`config.mk`:
```
export PLATFORM = ihp-sg13g2
export DESIGN_NAME = color_sensor_emu
export DESIGN_NICKNAME = d
export VERILOG_FILES = /design/src/rtl/color_sensor_emu_pkg.sv /design/src/rtl/color_sensor_emu_pulse_gen.sv /design/src/rtl/color_sensor_emu.sv
export SDC_FILE = /design/constraint.sdc
export NUM_CORES = 1
export LEC_CHECK = 0
export CELL_PAD_IN_SITES_DETAIL_PLACEMENT = 2
export CELL_PAD_IN_SITES_GLOBAL_PLACEMENT = 2
export CORE_ASPECT_RATIO = 0.8
export CORE_MARGIN = 24
export CORE_UTILIZATION = 40
export CTS_CLUSTER_DIAMETER = 60
export DETAILED_ROUTE_END_ITERATION = 16
export DONT_BUFFER_PORTS = 1
export GPL_ROUTABILITY_DRIVEN = 0
export PLACE_DENSITY = 0.73
export SLEW_MARGIN = 20
export SYNTH_ARGS = -nofsm -noshare
export SYNTH_HDL_FRONTEND = slang
export SYNTH_HIERARCHICAL = 1
export SYNTH_SLANG_ARGS = --single-unit
```
`constraint.sdc`:
```
create_clock -name clk -period 4.1 [get_ports clk]
set_clock_uncertainty 0.1 [all_clocks]
set_input_delay 0.615 -clock clk [delete_from_list [all_inputs] [get_ports clk]]
set_output_delay 0.615 -clock clk [all_outputs]
set_load 0.1 [all_outputs]
```
`src/rtl/color_sensor_emu_pkg.sv`:
```
// Shared definitions for the colour-sensor emulator: channel encoding,
// FSM state type and power-on half-period defaults.
package color_sensor_emu_pkg;

    localparam logic [1:0] CH_RED   = 2'b00;
    localparam logic [1:0] CH_BLUE  = 2'b01;
    localparam logic [1:0] CH_CLEAR = 2'b10;
    localparam logic [1:0] CH_GREEN = 2'b11;

    typedef enum logic [1:0] {
        ST_IDLE,
        ST_SETTLE,
        ST_LOW,
        ST_HIGH
    } state_e;

    localparam int unsigned HP_RED_DEF   = 100;
    localparam int unsigned HP_BLUE_DEF  = 110;
    localparam int unsigned HP_CLEAR_DEF = 30;
    localparam int unsigned HP_GREEN_DEF = 140;

    function automatic int unsigned default_hp(input logic [1:0] ch);
        case (ch)
            CH_RED:   return HP_RED_DEF;
            CH_BLUE:  return HP_BLUE_DEF;
            CH_CLEAR: return HP_CLEAR_DEF;
            default:  return HP_GREEN_DEF;
        endcase
    endfunction

endpackage

```
`src/rtl/color_sensor_emu_pulse_gen.sv`:
```
// Half-period counter for the emulator: raises toggle when the live
// half period is reached and holds the count at 1 while hp is zero.
module sensor_pulse_gen #(
    parameter int unsigned HP_W = 16
) (
    input  logic            clk,
    input  logic            rst_n,
    input  logic            restart,
    input  logic            run,
    input  logic [HP_W-1:0] hp,
    output logic            toggle,
    output logic            force_low
);

    logic [HP_W-1:0] cnt_q, cnt_d;

    always_comb begin
        force_low = (hp == '0);
        toggle    = run && !force_low && (cnt_q >= hp);
        cnt_d     = '0;
        if (restart) begin
            cnt_d = HP_W'(1);
        end else if (run) begin
            if (force_low || toggle) begin
                cnt_d = HP_W'(1);
            end else begin
                cnt_d = cnt_q + HP_W'(1);
            end
        end
    end

    always_ff @(posedge clk) begin
        if (!rst_n) begin
            cnt_q <= '0;
        end else begin
            cnt_q <= cnt_d;
        end
    end

endmodule

```
`src/rtl/color_sensor_emu.sv`:
```
// Colour-sensor output emulator: per-filter square wave with a settle
// blanking window after every filter change.
module color_sensor_emu
    import color_sensor_emu_pkg::*;
#(
    parameter int unsigned HP_W          = 16,
    parameter int unsigned SETTLE_CYCLES = 4
) (
    input  logic            clk,
    input  logic            rst_n,
    input  logic            En,
    input  logic            Selector1,
    input  logic            Selector2,
    input  logic            CfgWe,
    input  logic [1:0]      CfgSel,
    input  logic [HP_W-1:0] CfgHalfPeriod,
    output logic            Pulse,
    output logic [15:0]     PulseCnt,
    output logic            Settling
);

    localparam int unsigned SW = $clog2(SETTLE_CYCLES + 1);

    state_e                 state_q, state_d;
    logic [1:0]             sel_q, sel_d, sel_in;
    logic [SW-1:0]          settle_cnt_q, settle_cnt_d;
    logic [3:0][HP_W-1:0]   hp_q, hp_d;
    logic [15:0]            pulse_cnt_q, pulse_cnt_d;
    logic                   pulse_q, pulse_d;
    logic                   settling_q, settling_d;
    logic [HP_W-1:0]        hp_act;
    logic                   pg_restart, pg_run, pg_toggle, pg_force_low;

    sensor_pulse_gen #(
        .HP_W (HP_W)
    ) u_pulse_gen (
        .clk       (clk),
        .rst_n     (rst_n),
        .restart   (pg_restart),
        .run       (pg_run),
        .hp        (hp_act),
        .toggle    (pg_toggle),
        .force_low (pg_force_low)
    );

    always_comb begin
        sel_in       = {Selector1, Selector2};
        sel_d        = sel_in;
        hp_d         = hp_q;
        if (CfgWe) begin
            hp_d[CfgSel] = CfgHalfPeriod;
        end
        hp_act       = hp_q[sel_q];
        state_d      = state_q;
        settle_cnt_d = settle_cnt_q;
        pg_restart   = 1'b0;
        pg_run       = 1'b0;

        // En=0 wins, then a filter change, then the normal state walk
        if (!En) begin
            state_d      = ST_IDLE;
            settle_cnt_d = '0;
        end else if (state_q != ST_IDLE && sel_in != sel_q) begin
            state_d      = ST_SETTLE;
            settle_cnt_d = SW'(1);
        end else begin
            case (state_q)
                ST_IDLE: begin
                    state_d      = ST_SETTLE;
                    settle_cnt_d = SW'(1);
                end
                ST_SETTLE: begin
                    if (settle_cnt_q == SW'(SETTLE_CYCLES)) begin
                        state_d      = ST_LOW;
                        settle_cnt_d = '0;
                        pg_restart   = 1'b1;
                    end else begin
                        settle_cnt_d = settle_cnt_q + SW'(1);
                    end
                end
                ST_LOW: begin
                    pg_run = 1'b1;
                    if (pg_toggle) begin
                        state_d = ST_HIGH;
                    end
                end
                ST_HIGH: begin
                    pg_run = 1'b1;
                    if (pg_toggle || pg_force_low) begin
                        state_d = ST_LOW;
                    end
                end
                default: state_d = ST_IDLE;
            endcase
        end

        pulse_d     = (state_d == ST_HIGH);
        settling_d  = (state_d == ST_SETTLE);
        pulse_cnt_d = pulse_cnt_q;
        if (state_q == ST_LOW && state_d == ST_HIGH) begin
            pulse_cnt_d = pulse_cnt_q + 16'd1;
        end
    end

    always_ff @(posedge clk) begin
        if (!rst_n) begin
            state_q      <= ST_IDLE;
            sel_q        <= '0;
            settle_cnt_q <= '0;
            pulse_cnt_q  <= '0;
            pulse_q      <= 1'b0;
            settling_q   <= 1'b0;
            for (int unsigned i = 0; i < 4; i++) begin
                hp_q[i] <= HP_W'(default_hp(2'(i)));
            end
        end else begin
            state_q      <= state_d;
            sel_q        <= sel_d;
            settle_cnt_q <= settle_cnt_d;
            pulse_cnt_q  <= pulse_cnt_d;
            pulse_q      <= pulse_d;
            settling_q   <= settling_d;
            hp_q         <= hp_d;
        end
    end

    assign Pulse    = pulse_q;
    assign PulseCnt = pulse_cnt_q;
    assign Settling = settling_q;

endmodule

```
`ihp-sg13g2_excerpts/config.mk`:
```
# Some lines of ihp-sg13g2/config.mk
# The design's config.mk overrides what is set with ?=.
export DONT_USE_CELLS += \
sg13g2_lgcp_1 \
sg13g2_sighold \
sg13g2_slgcp_1 \
sg13g2_dfrbp_2
export CORE_MARGIN ?= 17.5
export PLACE_DENSITY ?= 0.65
export MIN_ROUTING_LAYER    ?= Metal2
export MAX_ROUTING_LAYER    ?= Metal5
```
`ihp-sg13g2_excerpts/tech.lef`:
```
# Some lines of ihp-sg13g2/lef/sg13g2_tech.lef
LAYER Metal1
  TYPE ROUTING ;
  DIRECTION HORIZONTAL ;
  PITCH 0.42 ;
  WIDTH 0.16 ;
END Metal1
LAYER Metal2
  TYPE ROUTING ;
  DIRECTION VERTICAL ;
  PITCH 0.48 ;
  WIDTH 0.20 ;
END Metal2
LAYER Metal3
  TYPE ROUTING ;
  DIRECTION HORIZONTAL ;
  PITCH 0.42 ;
  WIDTH 0.20 ;
END Metal3
LAYER Metal4
  TYPE ROUTING ;
  DIRECTION VERTICAL ;
  PITCH 0.48 ;
  WIDTH 0.20 ;
END Metal4
LAYER Metal5
  TYPE ROUTING ;
  DIRECTION HORIZONTAL ;
  PITCH 0.42 ;
  WIDTH 0.20 ;
END Metal5
# Some lines of ihp-sg13g2/lef/sg13g2_stdcell.lef
SITE CoreSite
  CLASS CORE ;
  SIZE 0.48 BY 3.78 ;
END CoreSite
```
`ihp-sg13g2_excerpts/setRC.tcl`:
```
# Some lines of ihp-sg13g2/setRC.tcl
# kohm/um and pF/um, for estimates until the routed wires are extracted.
set_layer_rc -layer Metal2 -resistance 2.53519E-03 -capacitance 1.69121E-04
set_layer_rc -layer Metal3 -resistance 1.54329E-03 -capacitance 1.82832E-04
set_layer_rc -layer Metal4 -resistance 6.31424E-04 -capacitance 1.66454E-04
set_layer_rc -layer Metal5 -resistance 6.84051E-04 -capacitance 8.57431E-05
set_wire_rc -signal -resistance 2.07259E-03 -capacitance 1.73072E-04
set_wire_rc -clock -resistance 2.48603E-03 -capacitance 1.44812E-04
```
`ihp-sg13g2_excerpts/cells.lib`:
```
/* Parts of the Liberty data used for synthesis and timing (excerpt, values as in the source).
   Cells: for some kinds of gate, the type with the most total area after synthesis (run 1). It also
   covers part of the worst setup path after layout (run 1). Some of that path's arcs have their
   delay table, in full. The other tables are samples, cut to their first index points. Other cells,
   attributes and tables are omitted. */
/* ihp-sg13g2/lib/sg13g2_stdcell_typ_1p20V_25C.lib */
library (sg13g2_stdcell_typ_1p20V_25C) {
  delay_model : table_lookup;
  capacitive_load_unit (1,pf);
  leakage_power_unit : "1pW";
  time_unit : "1ns";
  voltage_unit : "1V";
  input_threshold_pct_fall : 50;
  input_threshold_pct_rise : 50;
  nom_temperature : 25;
  nom_voltage : 1.2;
  output_threshold_pct_fall : 50;
  output_threshold_pct_rise : 50;
  slew_lower_threshold_pct_fall : 20;
  slew_lower_threshold_pct_rise : 20;
  slew_upper_threshold_pct_fall : 80;
  slew_upper_threshold_pct_rise : 80;
  operating_conditions (sg13g2_stdcell_typ_1p20V_25C) {
    process : 1;
    temperature : 25;
    voltage : 1.2;
  }
  power_lut_template (POWER_7x7ds1) {
    variable_1 : input_transition_time;
    variable_2 : total_output_net_capacitance;
  }
  lu_table_template (TIMING_DELAY_7x7ds1) {
    variable_1 : input_net_transition;
    variable_2 : total_output_net_capacitance;
  }
  power_lut_template (passive_POWER_7x1ds1) {
    variable_1 : input_transition_time;
  }
  cell (sg13g2_and2_1) {
    area : 9.072;
    cell_leakage_power : 137.61;
    pin (X) {
      direction : "output";
      function : "(A*B)";
      max_capacitance : 0.3;
    }
    pin (A) {
      direction : "input";
      capacitance : 0.00254256;
      rise_capacitance : 0.00254437;
      fall_capacitance : 0.00254074;
    }
    pin (B) {
      direction : "input";
      capacitance : 0.00253612;
      rise_capacitance : 0.0025895;
      fall_capacitance : 0.00248274;
    }
  }
  cell (sg13g2_dfrbpq_1) {
    area : 48.9888;
    cell_leakage_power : 510.516;
    pin (Q) {
      direction : "output";
      function : "IQ";
      max_capacitance : 0.3;
    }
    pin (CLK) {
      direction : "input";
      capacitance : 0.00276968;
      rise_capacitance : 0.00296935;
      fall_capacitance : 0.00253673;
      internal_power () {
        rise_power (passive_POWER_7x1ds1) {
          index_1 ("0.0186, 0.0966, 0.174");
          values ( \
            "0.0110468, 0.0106605, 0.0106869" \
          );
        }
      }
    }
    pin (D) {
      direction : "input";
      capacitance : 0.00141962;
      rise_capacitance : 0.00140953;
      fall_capacitance : 0.00142972;
    }
    pin (RESET_B) {
      direction : "input";
      capacitance : 0.00508666;
      rise_capacitance : 0.00509659;
      fall_capacitance : 0.00507838;
    }
    ff (IQ,IQN) {
      clear : "RESET_B'";
      clocked_on : "CLK";
      next_state : "D";
    }
  }
  cell (sg13g2_mux2_1) {
    area : 18.144;
    cell_leakage_power : 246.339;
    pin (X) {
      direction : "output";
      function : "(!S*A0)+(S*A1)";
      max_capacitance : 0.3;
      internal_power () {
        related_pin : "S";
        rise_power (POWER_7x7ds1) {
          index_1 ("0.0186, 0.0966, 0.174");
          index_2 ("0.001, 0.0234");
          values ( \
            "0.00907677, 0.00945737", \
            "0.00898543, 0.00934673", \
            "0.00895423, 0.00924473" \
          );
        }
      }
    }
    pin (A0) {
      direction : "input";
      capacitance : 0.00278055;
      rise_capacitance : 0.00282301;
      fall_capacitance : 0.00273808;
    }
    pin (A1) {
      direction : "input";
      capacitance : 0.00288461;
      rise_capacitance : 0.0029269;
      fall_capacitance : 0.00284232;
    }
    pin (S) {
      direction : "input";
      capacitance : 0.00505031;
      rise_capacitance : 0.00509659;
      fall_capacitance : 0.00500403;
    }
  }
  cell (sg13g2_nand2_1) {
    area : 7.2576;
    pin (Y) {
      direction : "output";
      function : "!(A*B)";
      max_capacitance : 0.3;
      timing () {
        related_pin : "B";
        timing_sense : negative_unate;
        timing_type : combinational;
        cell_fall (TIMING_DELAY_7x7ds1) {
          index_1 ("0.0186, 0.0966, 0.174, 0.3294, 0.6408, 1.263, 2.5074");
          index_2 ("0.001, 0.0234, 0.039, 0.0648, 0.108, 0.18, 0.3");
          values ( \
            "0.0350609, 0.128175, 0.191859, 0.297118, 0.473446, 0.766725, 1.25585", \
            "0.0596944, 0.16506, 0.229528, 0.335047, 0.5114, 0.805367, 1.2942", \
            "0.0739712, 0.196359, 0.264002, 0.370969, 0.547623, 0.84148, 1.33094", \
            "0.0923331, 0.247586, 0.323694, 0.43819, 0.618674, 0.913244, 1.40263", \
            "0.116725, 0.327295, 0.421046, 0.55329, 0.750662, 1.05624, 1.54838", \
            "0.151386, 0.445147, 0.56843, 0.735453, 0.970356, 1.31214, 1.83084", \
            "0.202186, 0.606791, 0.781096, 1.00635, 1.30755, 1.72415, 2.31785" \
          );
        }
      }
    }
    pin (A) {
      direction : "input";
      capacitance : 0.00288593;
      rise_capacitance : 0.00292764;
      fall_capacitance : 0.00284422;
    }
    pin (B) {
      direction : "input";
      capacitance : 0.00297812;
      rise_capacitance : 0.00309603;
      fall_capacitance : 0.0028602;
    }
  }
  cell (sg13g2_nor4_1) {
    area : 10.8864;
    pin (Y) {
      direction : "output";
      function : "!(A+B+C+D)";
      max_capacitance : 0.3;
      timing () {
        related_pin : "C";
        timing_sense : negative_unate;
        timing_type : combinational;
        cell_rise (TIMING_DELAY_7x7ds1) {
          index_1 ("0.0186, 0.0966, 0.174, 0.3294, 0.6408, 1.263, 2.5074");
          index_2 ("0.001, 0.0234, 0.039, 0.0648, 0.108, 0.18, 0.3");
          values ( \
            "0.0976314, 0.364548, 0.54786, 0.850522, 1.35733, 2.20188, 3.60953", \
            "0.121566, 0.390387, 0.574334, 0.877756, 1.38513, 2.22972, 3.63807", \
            "0.138547, 0.414868, 0.598958, 0.902999, 1.41077, 2.25563, 3.66303", \
            "0.163263, 0.464243, 0.65016, 0.954189, 1.46602, 2.3075, 3.71508", \
            "0.196513, 0.553397, 0.750414, 1.06015, 1.56927, 2.41505, 3.82401", \
            "0.248166, 0.692321, 0.918785, 1.25439, 1.78005, 2.62844, 4.03674", \
            "0.331906, 0.897811, 1.17703, 1.5711, 2.1554, 3.04668, 4.46944" \
          );
        }
      }
    }
    pin (A) {
      direction : "input";
      capacitance : 0.00298675;
      rise_capacitance : 0.0029524;
      fall_capacitance : 0.00302109;
    }
    pin (B) {
      direction : "input";
      capacitance : 0.003003;
      rise_capacitance : 0.00299387;
      fall_capacitance : 0.00301212;
    }
    pin (C) {
      direction : "input";
      capacitance : 0.00297233;
      rise_capacitance : 0.00298617;
      fall_capacitance : 0.00295848;
    }
    pin (D) {
      direction : "input";
      capacitance : 0.00283259;
      rise_capacitance : 0.00292446;
      fall_capacitance : 0.00274073;
    }
  }
}
```
### Word level (Yosys, flattened, before mapping)

Cells that the tools add are included.

* input port bits: 24
* flip-flop bits (word level): 105
* bits in latches: 0
* RAM bits: 0
* logic and storage cells: 70
* bits in read-only memories: 0
* output and inout port bits: 18
* memories kept: 0

* $mul: 0
* $lt $le $gt $ge: 4
* equal/unequal tests: 7
* add/sub/neg operators: 3
* reduce and logical (&&, ||, !) cells: 16
* divide/modulo/power cells: 0
* bitwise operators: 3
* mux-type cells: 24
* shift operators: 0

Operators by type and width (count)
* $bwmux W64: 1
* $add A16 B1 Y16 const B: 2
* $bmux W16 S2: 1
* $demux W16 S2: 1
* $mux W16: 2
* $ge A16 B16 Y1: 1
* $logic_not A16 Y1: 1
* $mux W1: 11
* $mux W2: 5
* $pmux W2 S4: 1
* $eq A2 B2 Y1 const B: 3
* $lt A2 B3 Y1 const B: 2
* $pmux W3 S2: 1
* $logic_and A1 B1 Y1: 5
* $eq A2 B1 Y1 const B: 2
* $reduce_bool A2 Y1: 2
* $reduce_or A4 Y1: 1
* $add A3 B1 Y3 const B: 1
* $eq A3 B3 Y1 const B: 1
* $mux W3: 1
* $not A1 Y1: 3
* $reduce_bool A3 Y1: 1
* $reduce_or A3 Y1: 1
* $ge A2 B1 Y1 const B: 1
* 6 further kinds: 6

### Logic depth before layout (Yosys ltp)

Gate-level depths: netlist (run 1).

* word-level depth: 14
* gate-level depth with buffers: 14
* gate-level depth less buffers: 11

### Hierarchy

The synthesis (run 1) kept the hierarchy.

By module, submodules not included
* color_sensor_emu: instances 1, seq. area each 4360.0 um^2, area an instance 8464.2 um^2, cells each 444
* sensor_pulse_gen: instances 1, seq. area each 783.8 um^2, area an instance 1879.6 um^2, cells each 130

### Worst setup path before layout (run 1)

OpenSTA, ideal clock, no wires.

* path kind: reg-to-reg
* start point: register sel_q[0]
* end point: register pulse_cnt_q[13] (netlist: PulseCnt[13])
* buffers on the path: 3
* data required time: 3.878 ns
* arrival time: 2.275 ns
* clock period less this slack: 2.497 ns
* path slack: 1.603 ns
* library setup time: 0.122 ns
* stages on the path, launching flop included: 15
* path through: dfrbpq_1 -> buf_16 -> buf_2 -> mux4_1 -> nor2b_1 -> nor4_1 -> nand2_1 -> nor3_1 -> nor3_1 -> nor4_1 -> nor2b_2 -> nand4_1 -> buf_4 -> nor4_2 -> mux2_1

* cells in the longest elaborated chain, start to end: 13
* elaborated cells between the ends (all ways): 19
* classes of those cells: order compare (1); eq/ne (2); mux (9); reduce/logical (7)

RTL lines
* start, declared: line color_sensor_emu.sv:25 `logic [1:0] sel_q, sel_d, sel_in;`
* start signal, assigned: line color_sensor_emu.sv:118 `sel_q <= sel_d;`
* $bmux W16 S2 *: line color_sensor_emu.sv:53 `hp_act = hp_q[sel_q];`
* $mux W16 (implied by the code) *: line color_sensor_emu.sv:53
* named net hp_act[9]: line color_sensor_emu.sv:31 `logic [HP_W-1:0] hp_act;`
* branches (longest 3 deep; another with $ge A16 B16 Y1)
* $logic_and A1 B1 Y1 *: line color_sensor_emu_pulse_gen.sv:19 `toggle = run && !force_low && (cnt_q >= hp);`
* named net pg_toggle: line color_sensor_emu.sv:32 `logic pg_restart, pg_run, pg_toggle, pg_force_low;`
* $logic_or A1 B1 Y1: line color_sensor_emu.sv:89 `if (pg_toggle || pg_force_low) begin`
* $mux W2: line color_sensor_emu.sv:89
* $pmux W2 S4 *: line color_sensor_emu.sv:67 `case (state_q)`
* $mux W2 *: line color_sensor_emu.sv:63 `end else if (state_q != ST_IDLE && sel_in != sel_q) begin`
* $mux W2 *: line color_sensor_emu.sv:60 `if (!En) begin`
* $eq A2 B2 Y1 *: line color_sensor_emu.sv:100 `if (state_q == ST_LOW && state_d == ST_HIGH) begin`
* $logic_and A1 B1 Y1 *: line color_sensor_emu.sv:100
* end signal, assigned: line color_sensor_emu.sv:120 `pulse_cnt_q <= pulse_cnt_d;`
* end, declared: line color_sensor_emu.sv:28 `logic [15:0] pulse_cnt_q, pulse_cnt_d;`

Mark *: on every way through the listed nets, which the timed path passes. The select of a mux whose other input is x is not followed.
A chain may end at the register's enable or synchronous reset.

### Worst setup path after layout (run 1)

Same ends and word-level chain as after synthesis.

### The excerpt's cells in the synthesized netlist (run 1)

Instances and area
* dfrbpq_1: count 105, area of all instances 5143.8 um^2
* mux2_1: count 37, area of all instances 671.3 um^2
* and2_1: count 42, area of all instances 381.0 um^2
* nand2_1: count 50, area of all instances 362.9 um^2
* nor4_1: count 8, area of all instances 87.1 um^2
* types not in the excerpt (31): count 332, area of all instances 3697.7 um^2
* all cells: count 574, area of all instances 10343.8 um^2

### Cell delays on the worst setup path of the routed design (run 1)

Extracted parasitics: loads include the wires, and delays are computed at the effective capacitance, not at the whole load.

* path kind: reg-to-reg
* launch clock arrival: 0.3042 ns

Arc by arc
* dfrbpq_1: timing arc CLK->Q, transitions rise->rise, input wire delay 0.0000 ns, slew at the input 0.0326 ns, fanout 7, load 0.0604 pF, arc delay 0.3309 ns
* buf_1: timing arc A->X, transitions rise->rise, input wire delay 0.0001 ns, slew at the input 0.2483 ns, fanout 7, load 0.0798 pF, arc delay 0.3423 ns
* mux4_1: timing arc S0->X, transitions rise->fall, input wire delay 0.0010 ns, slew at the input 0.3283 ns, fanout 3, load 0.0128 pF, arc delay 0.3387 ns
* nor2b_1: timing arc B_N->Y, transitions fall->fall, input wire delay 0.0002 ns, slew at the input 0.0725 ns, fanout 1, load 0.0049 pF, arc delay 0.0916 ns
* nor4_1: timing arc B->Y, transitions fall->rise, input wire delay 0.0000 ns, slew at the input 0.0458 ns, fanout 1, load 0.0044 pF, arc delay 0.1600 ns
* nand2_1: timing arc B->Y, transitions rise->fall, input wire delay 0.0000 ns, slew at the input 0.1375 ns, fanout 2, load 0.0094 pF, arc delay 0.1102 ns
* nor3_1: timing arc A->Y, transitions fall->rise, input wire delay 0.0001 ns, slew at the input 0.0754 ns, fanout 1, load 0.0047 pF, arc delay 0.1285 ns
* nor3_1: timing arc B->Y, transitions rise->fall, input wire delay 0.0000 ns, slew at the input 0.1039 ns, fanout 3, load 0.0182 pF, arc delay 0.1102 ns
* nor4_1: timing arc C->Y, transitions fall->rise, input wire delay 0.0004 ns, slew at the input 0.0801 ns, fanout 3, load 0.0137 pF, arc delay 0.2683 ns
* nor2b_2: timing arc B_N->Y, transitions rise->rise, input wire delay 0.0001 ns, slew at the input 0.2846 ns, fanout 4, load 0.0177 pF, arc delay 0.2183 ns
* nand4_1: timing arc C->Y, transitions rise->fall, input wire delay 0.0003 ns, slew at the input 0.0971 ns, fanout 4, load 0.0335 pF, arc delay 0.3663 ns
* buf_1: timing arc A->X, transitions fall->fall, input wire delay 0.0008 ns, slew at the input 0.4351 ns, fanout 8, load 0.0567 pF, arc delay 0.2830 ns
* nor4_2: timing arc D->Y, transitions fall->rise, input wire delay 0.0010 ns, slew at the input 0.1818 ns, fanout 1, load 0.0069 pF, arc delay 0.1430 ns
* mux2_1: timing arc S->X, transitions rise->fall, input wire delay 0.0001 ns, slew at the input 0.1363 ns, fanout 1, load 0.0030 pF, arc delay 0.1887 ns

* arrival time: 3.3885 ns
* data required time: 4.1850 ns
* path slack: 0.7965 ns

==> run_results.csv, run 1 <==
group,metric,value,unit
critical_path,crit_required,4.19,ns
detailed_routing,num_vias,4169,
detailed_routing,wl_per_cell,30.76,um
timing,setup_viol,0,
power,power_density,207.3,mW/mm2
finish,fin_cells,694,
timing,fin_setup_tns,0,ns
critical_path,crit_buf_inv,2,
floorplan,core,0.02511,mm2
power,netSwitchingPower,0.3908,mW
global_routing,grt_max_degree,58,
synthesis,syn_avg_cell_area,18.02,um2
power,peakVddDrop,8075,uV
global_routing,antenna_found_initial,0,
critical_path,end_kind,"flop",
synthesis,synth.area.top_cells,"dfrbpq_1 (50%), mux2_1 (6.5%), mux4_1 (5.9%)",
global_routing,grt_use_total,0.06872,
timing,drv_slew,0,
timing,tightest_slew,0.5479,ns
global_routing,first_global_vias,4709,
clocking,cts_root_buf,"buf_8",
timing,drv_fanout,1,
power,p_leak,878.6,nW
synthesis,yosysUniqueCellTypes,36,
synthesis,syn_inst,574,
synthesis,synth_flop_cell,"dfrbpq_1",
clocking,numCtsBuffers,17,
synthesis,synthTopCellsByCount,"dfrbpq_1 (105), nand2_1 (50), nor2_1 (46), and2_1 (42), o21ai_1 (40)",
power,p_clk_frac,0.373,
critical_path,path_cells,"buf_1, mux4_1, nor2b_1, nor4_1, nand2_1, nor3_1, nor3_1, nor4_1, nor2b_2, nand4_1, buf_1, nor4_2, mux2_1",
clocking,cts_max_level,4,
clocking,clock_path_buffers,2,
floorplan,die_area,0.04370,mm2
floorplan,initial_utilization,0.4120,
power,internal_power,2.037,mW
timing,slew_headroom,0.7815,
worst_hold_path,hold_path_class,"reg -> reg",
clocking,cts_tree,"done",
synthesis,yosysTopAreaCell,"dfrbpq_1",
detailed_routing,drt_pass1_iterations,4,
finish,num-nets-final,713,
critical_path,slowest_stage,"nand4_1",
critical_path,cp-start-kind,"flop",
detailed_routing,avgViaCountPerCell,6.007,
critical_path,crit_family,"simple AND/OR/NAND/NOR gates",
power,seqPwrFrac,0.581,
detailed_routing,wl,21.35,mm
synthesis,synth_top_area_share,0.4973,
detailed_routing,dr_wl_metal3,10.05,mm
finish,regArea,0.005144,mm2
placed_design,place_inst,670,
clocking,cts.repair.resized,0,
finish,fillers,1582,
finish,drive_above_1_share,0.05764,
timing,timing.fmax,302.7,MHz
critical_path,path_class,"reg -> reg",
detailed_routing,drtAntennaViolNets,0,
synthesis,yosysMostFrequentCell,"dfrbpq_1",
finish,area_delta_synth_final,13.23,%
placed_design,io_buffers,0,
floorplan,num_rows,37,
clocking,cts_setup_buffers,0,
floorplan,die_h,191.8,um
global_routing,grt_pass1_wl,33.81,mm
timing,rsz0062_at_grt,"false",
power,swShare,0.1609,
floorplan,fp.dieW,227.8,um
detailed_routing,drt_iter0_drc,199,
clocking,clk_pin_slew,0.03,ns
floorplan,tap_cells,0,
synthesis,synthesis.area,0.01034,mm2
critical_path,critical-path-max-stage-delay,0.37,ns
clocking,clk_latency,0.30,ns
floorplan,num_io_pins,42,
finish,antenna_cells,0,
global_routing,grt_overflow,0,
clocking,cts_hold_buf,0,
critical_path,crit_path_max_fanout,8,
job,cap_violations,0,
clocking,clock-sinks,105,
run_status,failed_checks,"max-fanout violations",
synthesis,ys_ff_latch,105,
timing,finalCritPeriodShare,0.8057,
timing,min_period,3.303,ns
placed_design,dp_hpwl,16.38,mm
detailed_routing,drc,0,
critical_path,crit_arrival,3.39,ns
detailed_routing,dr_wl_metal4,111,um
synthesis,yosysSeqAreaShare,0.4973,
power,p_comb_frac,0.046,
finish,multiInputGateArea,0.004678,mm2
synthesis,yosysWarnings,4,
timing,finalHoldViolCount,0,
detailed_routing,drt-metal2-wl,11.18,mm
run_status,status,"complete, but fails checks",
## worst paths after layout
check	startpoint	depth (start not counted)	slack, ns	to
setup reg to reg	sel_q[0]	13	0.80	PulseCnt[13]
hold reg to reg	hp_q[47]	2	0.21	hp_q[47]
setup / recovery	sel_q[0]	13	0.80	PulseCnt[13]
hold / removal	hp_q[47]	2	0.21	hp_q[47]
## layout by cell type, fill, tap and decap left out, types with 7 or more instances in the layout
| master | Yosys | layout |
|---|---|---|
| dfrbpq_1 | 105 | 105 |
| tiehi | 2 | 105 |
| nand2_1 | 50 | 50 |
| nor2_1 | 46 | 46 |
| and2_1 | 42 | 42 |
| o21ai_1 | 40 | 40 |
| mux2_1 | 37 | 37 |
| a21oi_1 | 37 | 37 |
| inv_1 | 24 | 31 |
| buf_1 | 19 | 28 |
| nand2b_1 | 22 | 22 |
| nor2b_1 | 21 | 21 |
| nand3_1 | 19 | 19 |
| mux4_1 | 16 | 16 |
| buf_16 | 1 | 16 |
| xnor2_1 | 12 | 12 |
| nor3_2 | 12 | 12 |
| nor4_1 | 8 | 8 |
| a221oi_1 | 7 | 7 |
## power groups by stage
stage / Combinational, mW / Clock [mW] / Sequential, mW
2_1_floorplan: 0.100 / 0 / 1.42
3_3_place_gp: 0.105 / 0 / 1.42
3_5_place_dp: 0.109 / 0 / 1.42
4_1_cts: 0.110 / 0.924 / 1.41
5_1_grt: 0.123 / 0.965 / 1.41
6_report: 0.112 / 0.906 / 1.41
## worst reg2reg max path, stage delays in order, from the launching register on
cell and delay, ns:
dfrbpq_1 0.33, buf_1 0.34, mux4_1 0.34, nor2b_1 0.09, nor4_1 0.16, nand2_1 0.11, nor3_1 0.13, nor3_1 0.11
nor4_1 0.27, nor2b_2 0.22, nand4_1 0.37, buf_1 0.28, nor4_2 0.14, mux2_1 0.19
## final cells by class
class                           count  area share
Clock inverter                      7    0.003253
Multi-Input combinational cell    407      0.3994
Tie cell                          105     0.06507
Sequential cell                   105      0.4392
Clock buffer                       17     0.06398
Timing Repair Buffer               28     0.01735
Inverter                           25     0.01177
## per-stage QoR
step           setup WS, ns  cell area (um2)    util  hold slack (ns)  total power, mW
2_1_floorplan         1.603            11090       -           0.1825            1.518
3_3_place_gp         0.9020            10920  0.4351           0.1998            1.529
3_5_place_dp         0.7756            10920  0.4351           0.2053            1.533
4_1_cts              0.7555            11710  0.4665           0.2138            2.444
5_1_grt              0.5146            11710  0.4665           0.2241            2.500
6_report             0.7965            11710  0.4665           0.2105            2.428
## logic make-up after synthesis
kind of cell           Yosys count  share of synthesized area
AND/OR/NAND/NOR                250                     0.2236
flip-flops                     105                     0.4973
XOR/XNOR                        18                    0.02526
AO/OA/AOI/OAI                   86                    0.07945
multiplexers                    53                     0.1238
buffers and inverters           60                    0.04911
other                            2                   0.001403
## sequential cells by signal, summed over array words and instances, names as in the netlist
name               cells
PulseCnt              16
hp_q                  64
Pulse                  1
u_pulse_gen/cnt_q     16
settle_cnt_q           3
Settling               1
state_q                2
sel_q                  2
## layer usage
metal | global-route usage | share of wire
Metal5 | 0 | 0
Metal4 | 0 | 0.0052
Metal3 | 0.1180 | 0.47
Metal2 | 0.1613 | 0.52
Note: power is estimated with default switching activity, not from simulation.
==> inputs of run 2 (changes only) <==
--- a/config.mk
+++ b/config.mk
@@ -9,12 +9,12 @@
 export CELL_PAD_IN_SITES_GLOBAL_PLACEMENT = 2
 export CORE_ASPECT_RATIO = 0.8
 export CORE_MARGIN = 24
-export CORE_UTILIZATION = 40
+export CORE_UTILIZATION = 39
 export CTS_CLUSTER_DIAMETER = 60
 export DETAILED_ROUTE_END_ITERATION = 16
 export DONT_BUFFER_PORTS = 1
 export GPL_ROUTABILITY_DRIVEN = 0
-export PLACE_DENSITY = 0.73
+export PLACE_DENSITY = 0.74
 export SLEW_MARGIN = 20
 export SYNTH_ARGS = -nofsm -noshare
 export SYNTH_HDL_FRONTEND = slang
==> constraint.sdc (replaced) <==
create_clock -name clk -period 3 [get_ports clk]
set_clock_uncertainty 0.1 [all_clocks]
set_input_delay 0.45 -clock clk [delete_from_list [all_inputs] [get_ports clk]]
set_output_delay 0.45 -clock clk [all_outputs]
set_load 0.1 [all_outputs]
==> run_results.csv, run 2 (synthesis gave the netlist of run 1 again) <==
group,metric,value,unit
run_status,status,"complete, but fails checks",
run_status,failed_checks,"max-fanout violations",
floorplan,tap_cells,0,
finish,drive_above_1_share,0.06743,
timing,timing.fmax,372.2,MHz
finish,num-nets-final,716,
finish,top_register,"hp_q",
detailed_routing,avgViaCountPerCell,5.937,
clocking,clk_latency,0.30,ns
clocking,cts_tree,"done",
clocking,clock-sinks,105,
clocking,numCtsBuffers,17,
power,p_leak,897.0,nW
power,seqPwrFrac,0.583,
timing,setup_viol,0,
finish,antenna_cells,0,
clocking,clock_path_buffers,2,
floorplan,num_io_pins,42,
floorplan,fp.dieW,230.1,um
floorplan,core,0.02544,mm2
timing,rsz0062_at_grt,"false",
power,internal_power,2.787,mW
clocking,cts_root_buf,"buf_8",
detailed_routing,drtAntennaViolNets,0,
finish,area_delta_synth_final,14.21,%
global_routing,grt_overflow,0,
placed_design,placed_area,0.01102,mm2
power,total_power,3.313,mW
timing,finalCritPeriodShare,0.8957,
placed_design,io_buffers,0,
clocking,cts_setup_buffers,0,
detailed_routing,drc,0,
power,p_clk_frac,0.370,
detailed_routing,num_vias,4138,
finish,fillers,1593,
detailed_routing,drt_pass1_iterations,4,
detailed_routing,drt_iter0_drc,194,
critical_path,worst-r2r-setup-slack,0.31,ns
critical_path,path_class,"reg -> reg",
placed_design,place_inst,673,
finish,stdcell_area,0.01181,mm2
global_routing,grt_max_degree,58,
job,cap_violations,0,
critical_path,cp-start-kind,"flop",
global_routing,grt_use_total,0.06807,
critical_path,crit_path_max_fanout,8,
placed_design,dp_hpwl,16.81,mm
critical_path,crit_arrival,2.77,ns
timing,drv_fanout,1,
power,netSwitchingPower,0.5247,mW
global_routing,grt_pass1_wl,34.14,mm
clocking,cts_max_level,4,
finish,largest_reg_flops,64,
timing,fin_setup_tns,0,ns
finish,fin_cells,697,
floorplan,initial_utilization,0.4065,
worst_hold_path,hold_path_class,"in -> reg",
timing,slew_headroom,0.7879,
power,swShare,0.1584,
detailed_routing,wl,21.78,mm
power,p_comb_frac,0.047,
power,power_density,280.4,mW/mm2
floorplan,num_rows,37,
clocking,clk_pin_slew,0.03,ns
finish,utilization,0.4643,
global_routing,first_global_vias,4727,
floorplan,die_area,0.04456,mm2
timing,tightest_slew,0.5319,ns
detailed_routing,wl_per_cell,31.24,um
global_routing,antenna_found_initial,0,
critical_path,crit_required,3.08,ns
critical_path,end_kind,"flop",
timing,min_period,2.687,ns
timing,finalHoldViolCount,0,
power,peakVddDrop,6433,uV
floorplan,die_h,193.7,um
timing,drv_slew,0,
finish,layout_common_cells,"dfrbpq_1 (105), tiehi (105), nand2_1 (50)",
-- run 2: cell types whose count changed in the layout (fill, tap and decap cells not counted) --
| cell | delta |
|---|---|
| buf_8 | +4 |
| nor4_2 | +1 |
| nor4_1 | -1 |
| buf_2 | +2 |
| buf_1 | -3 |
-- run 2: final cells by class --
cell class | instances | area, um2 | share of cell area
Clock buffer | 17 | 749.3 | 0.06343
Clock inverter | 7 | 38.10 | 0.003225
Inverter | 25 | 137.9 | 0.01167
Multi-Input combinational cell | 407 | 4688 | 0.3969
Sequential cell | 105 | 5144 | 0.4354
Tie cell | 105 | 762.0 | 0.06451
Timing Repair Buffer | 31 | 293.9 | 0.02488
-- run 2: metrics by stage --
stage	setup WS, ns	hold WS [ns]
floorplan	0.5032	0.1825
global placement	0.3758	0.2030
detailed placement	0.2530	0.2022
CTS	0.2282	0.1251
global route	0.07918	0.1244
finish	0.3129	0.1385
-- run 2: power groups by stage --
stage | logic, mW | clock network (mW) | registers (mW)
after floorplan | 0.137 | 0 | 1.94
after global placement | 0.145 | 0 | 1.95
after detailed placement | 0.152 | 0 | 1.95
after CTS | 0.154 | 1.26 | 1.93
after global routing | 0.173 | 1.31 | 1.93
final | 0.157 | 1.23 | 1.93
-- run 2: critical path, stage by stage, from the launching register on --
cell and delay, ns:
dfrbpq_1 0.26, buf_8 0.15, buf_8 0.10, mux4_1 0.24, nor2b_1 0.10, a221oi_1 0.16, a221oi_1 0.11, nor3_1 0.11
nor3_1 0.12, nor4_2 0.17, nor2b_2 0.18, nand4_1 0.13, buf_2 0.15, buf_2 0.15, nor4_2 0.13, mux2_1 0.19
-- run 2: worst paths after layout --
kind	startpoint	endpoint	cells past startpoint
setup reg to reg	sel_q[0]	PulseCnt[13]	15
setup / recovery	sel_q[0]	PulseCnt[13]	15
hold / removal	Selector1	sel_q[1]	1
hold reg to reg	hp_q[46]	hp_q[46]	2
-- run 2: what timing repair did --
item                                    CTS  global route
gates resized for setup                   0             1
hold buffers                              0             0
endpoints found under the hold margin     0             0
endpoints found under the setup margin    0             1
-- run 2: layer usage --
| metal | global-route usage | wire (um) |
|---|---|---|
| Metal3 | 0.1165 | 9995 |
| Metal5 | 0 | 0 |
| Metal4 | 0 | 30 |
| Metal2 | 0.1602 | 11750 |
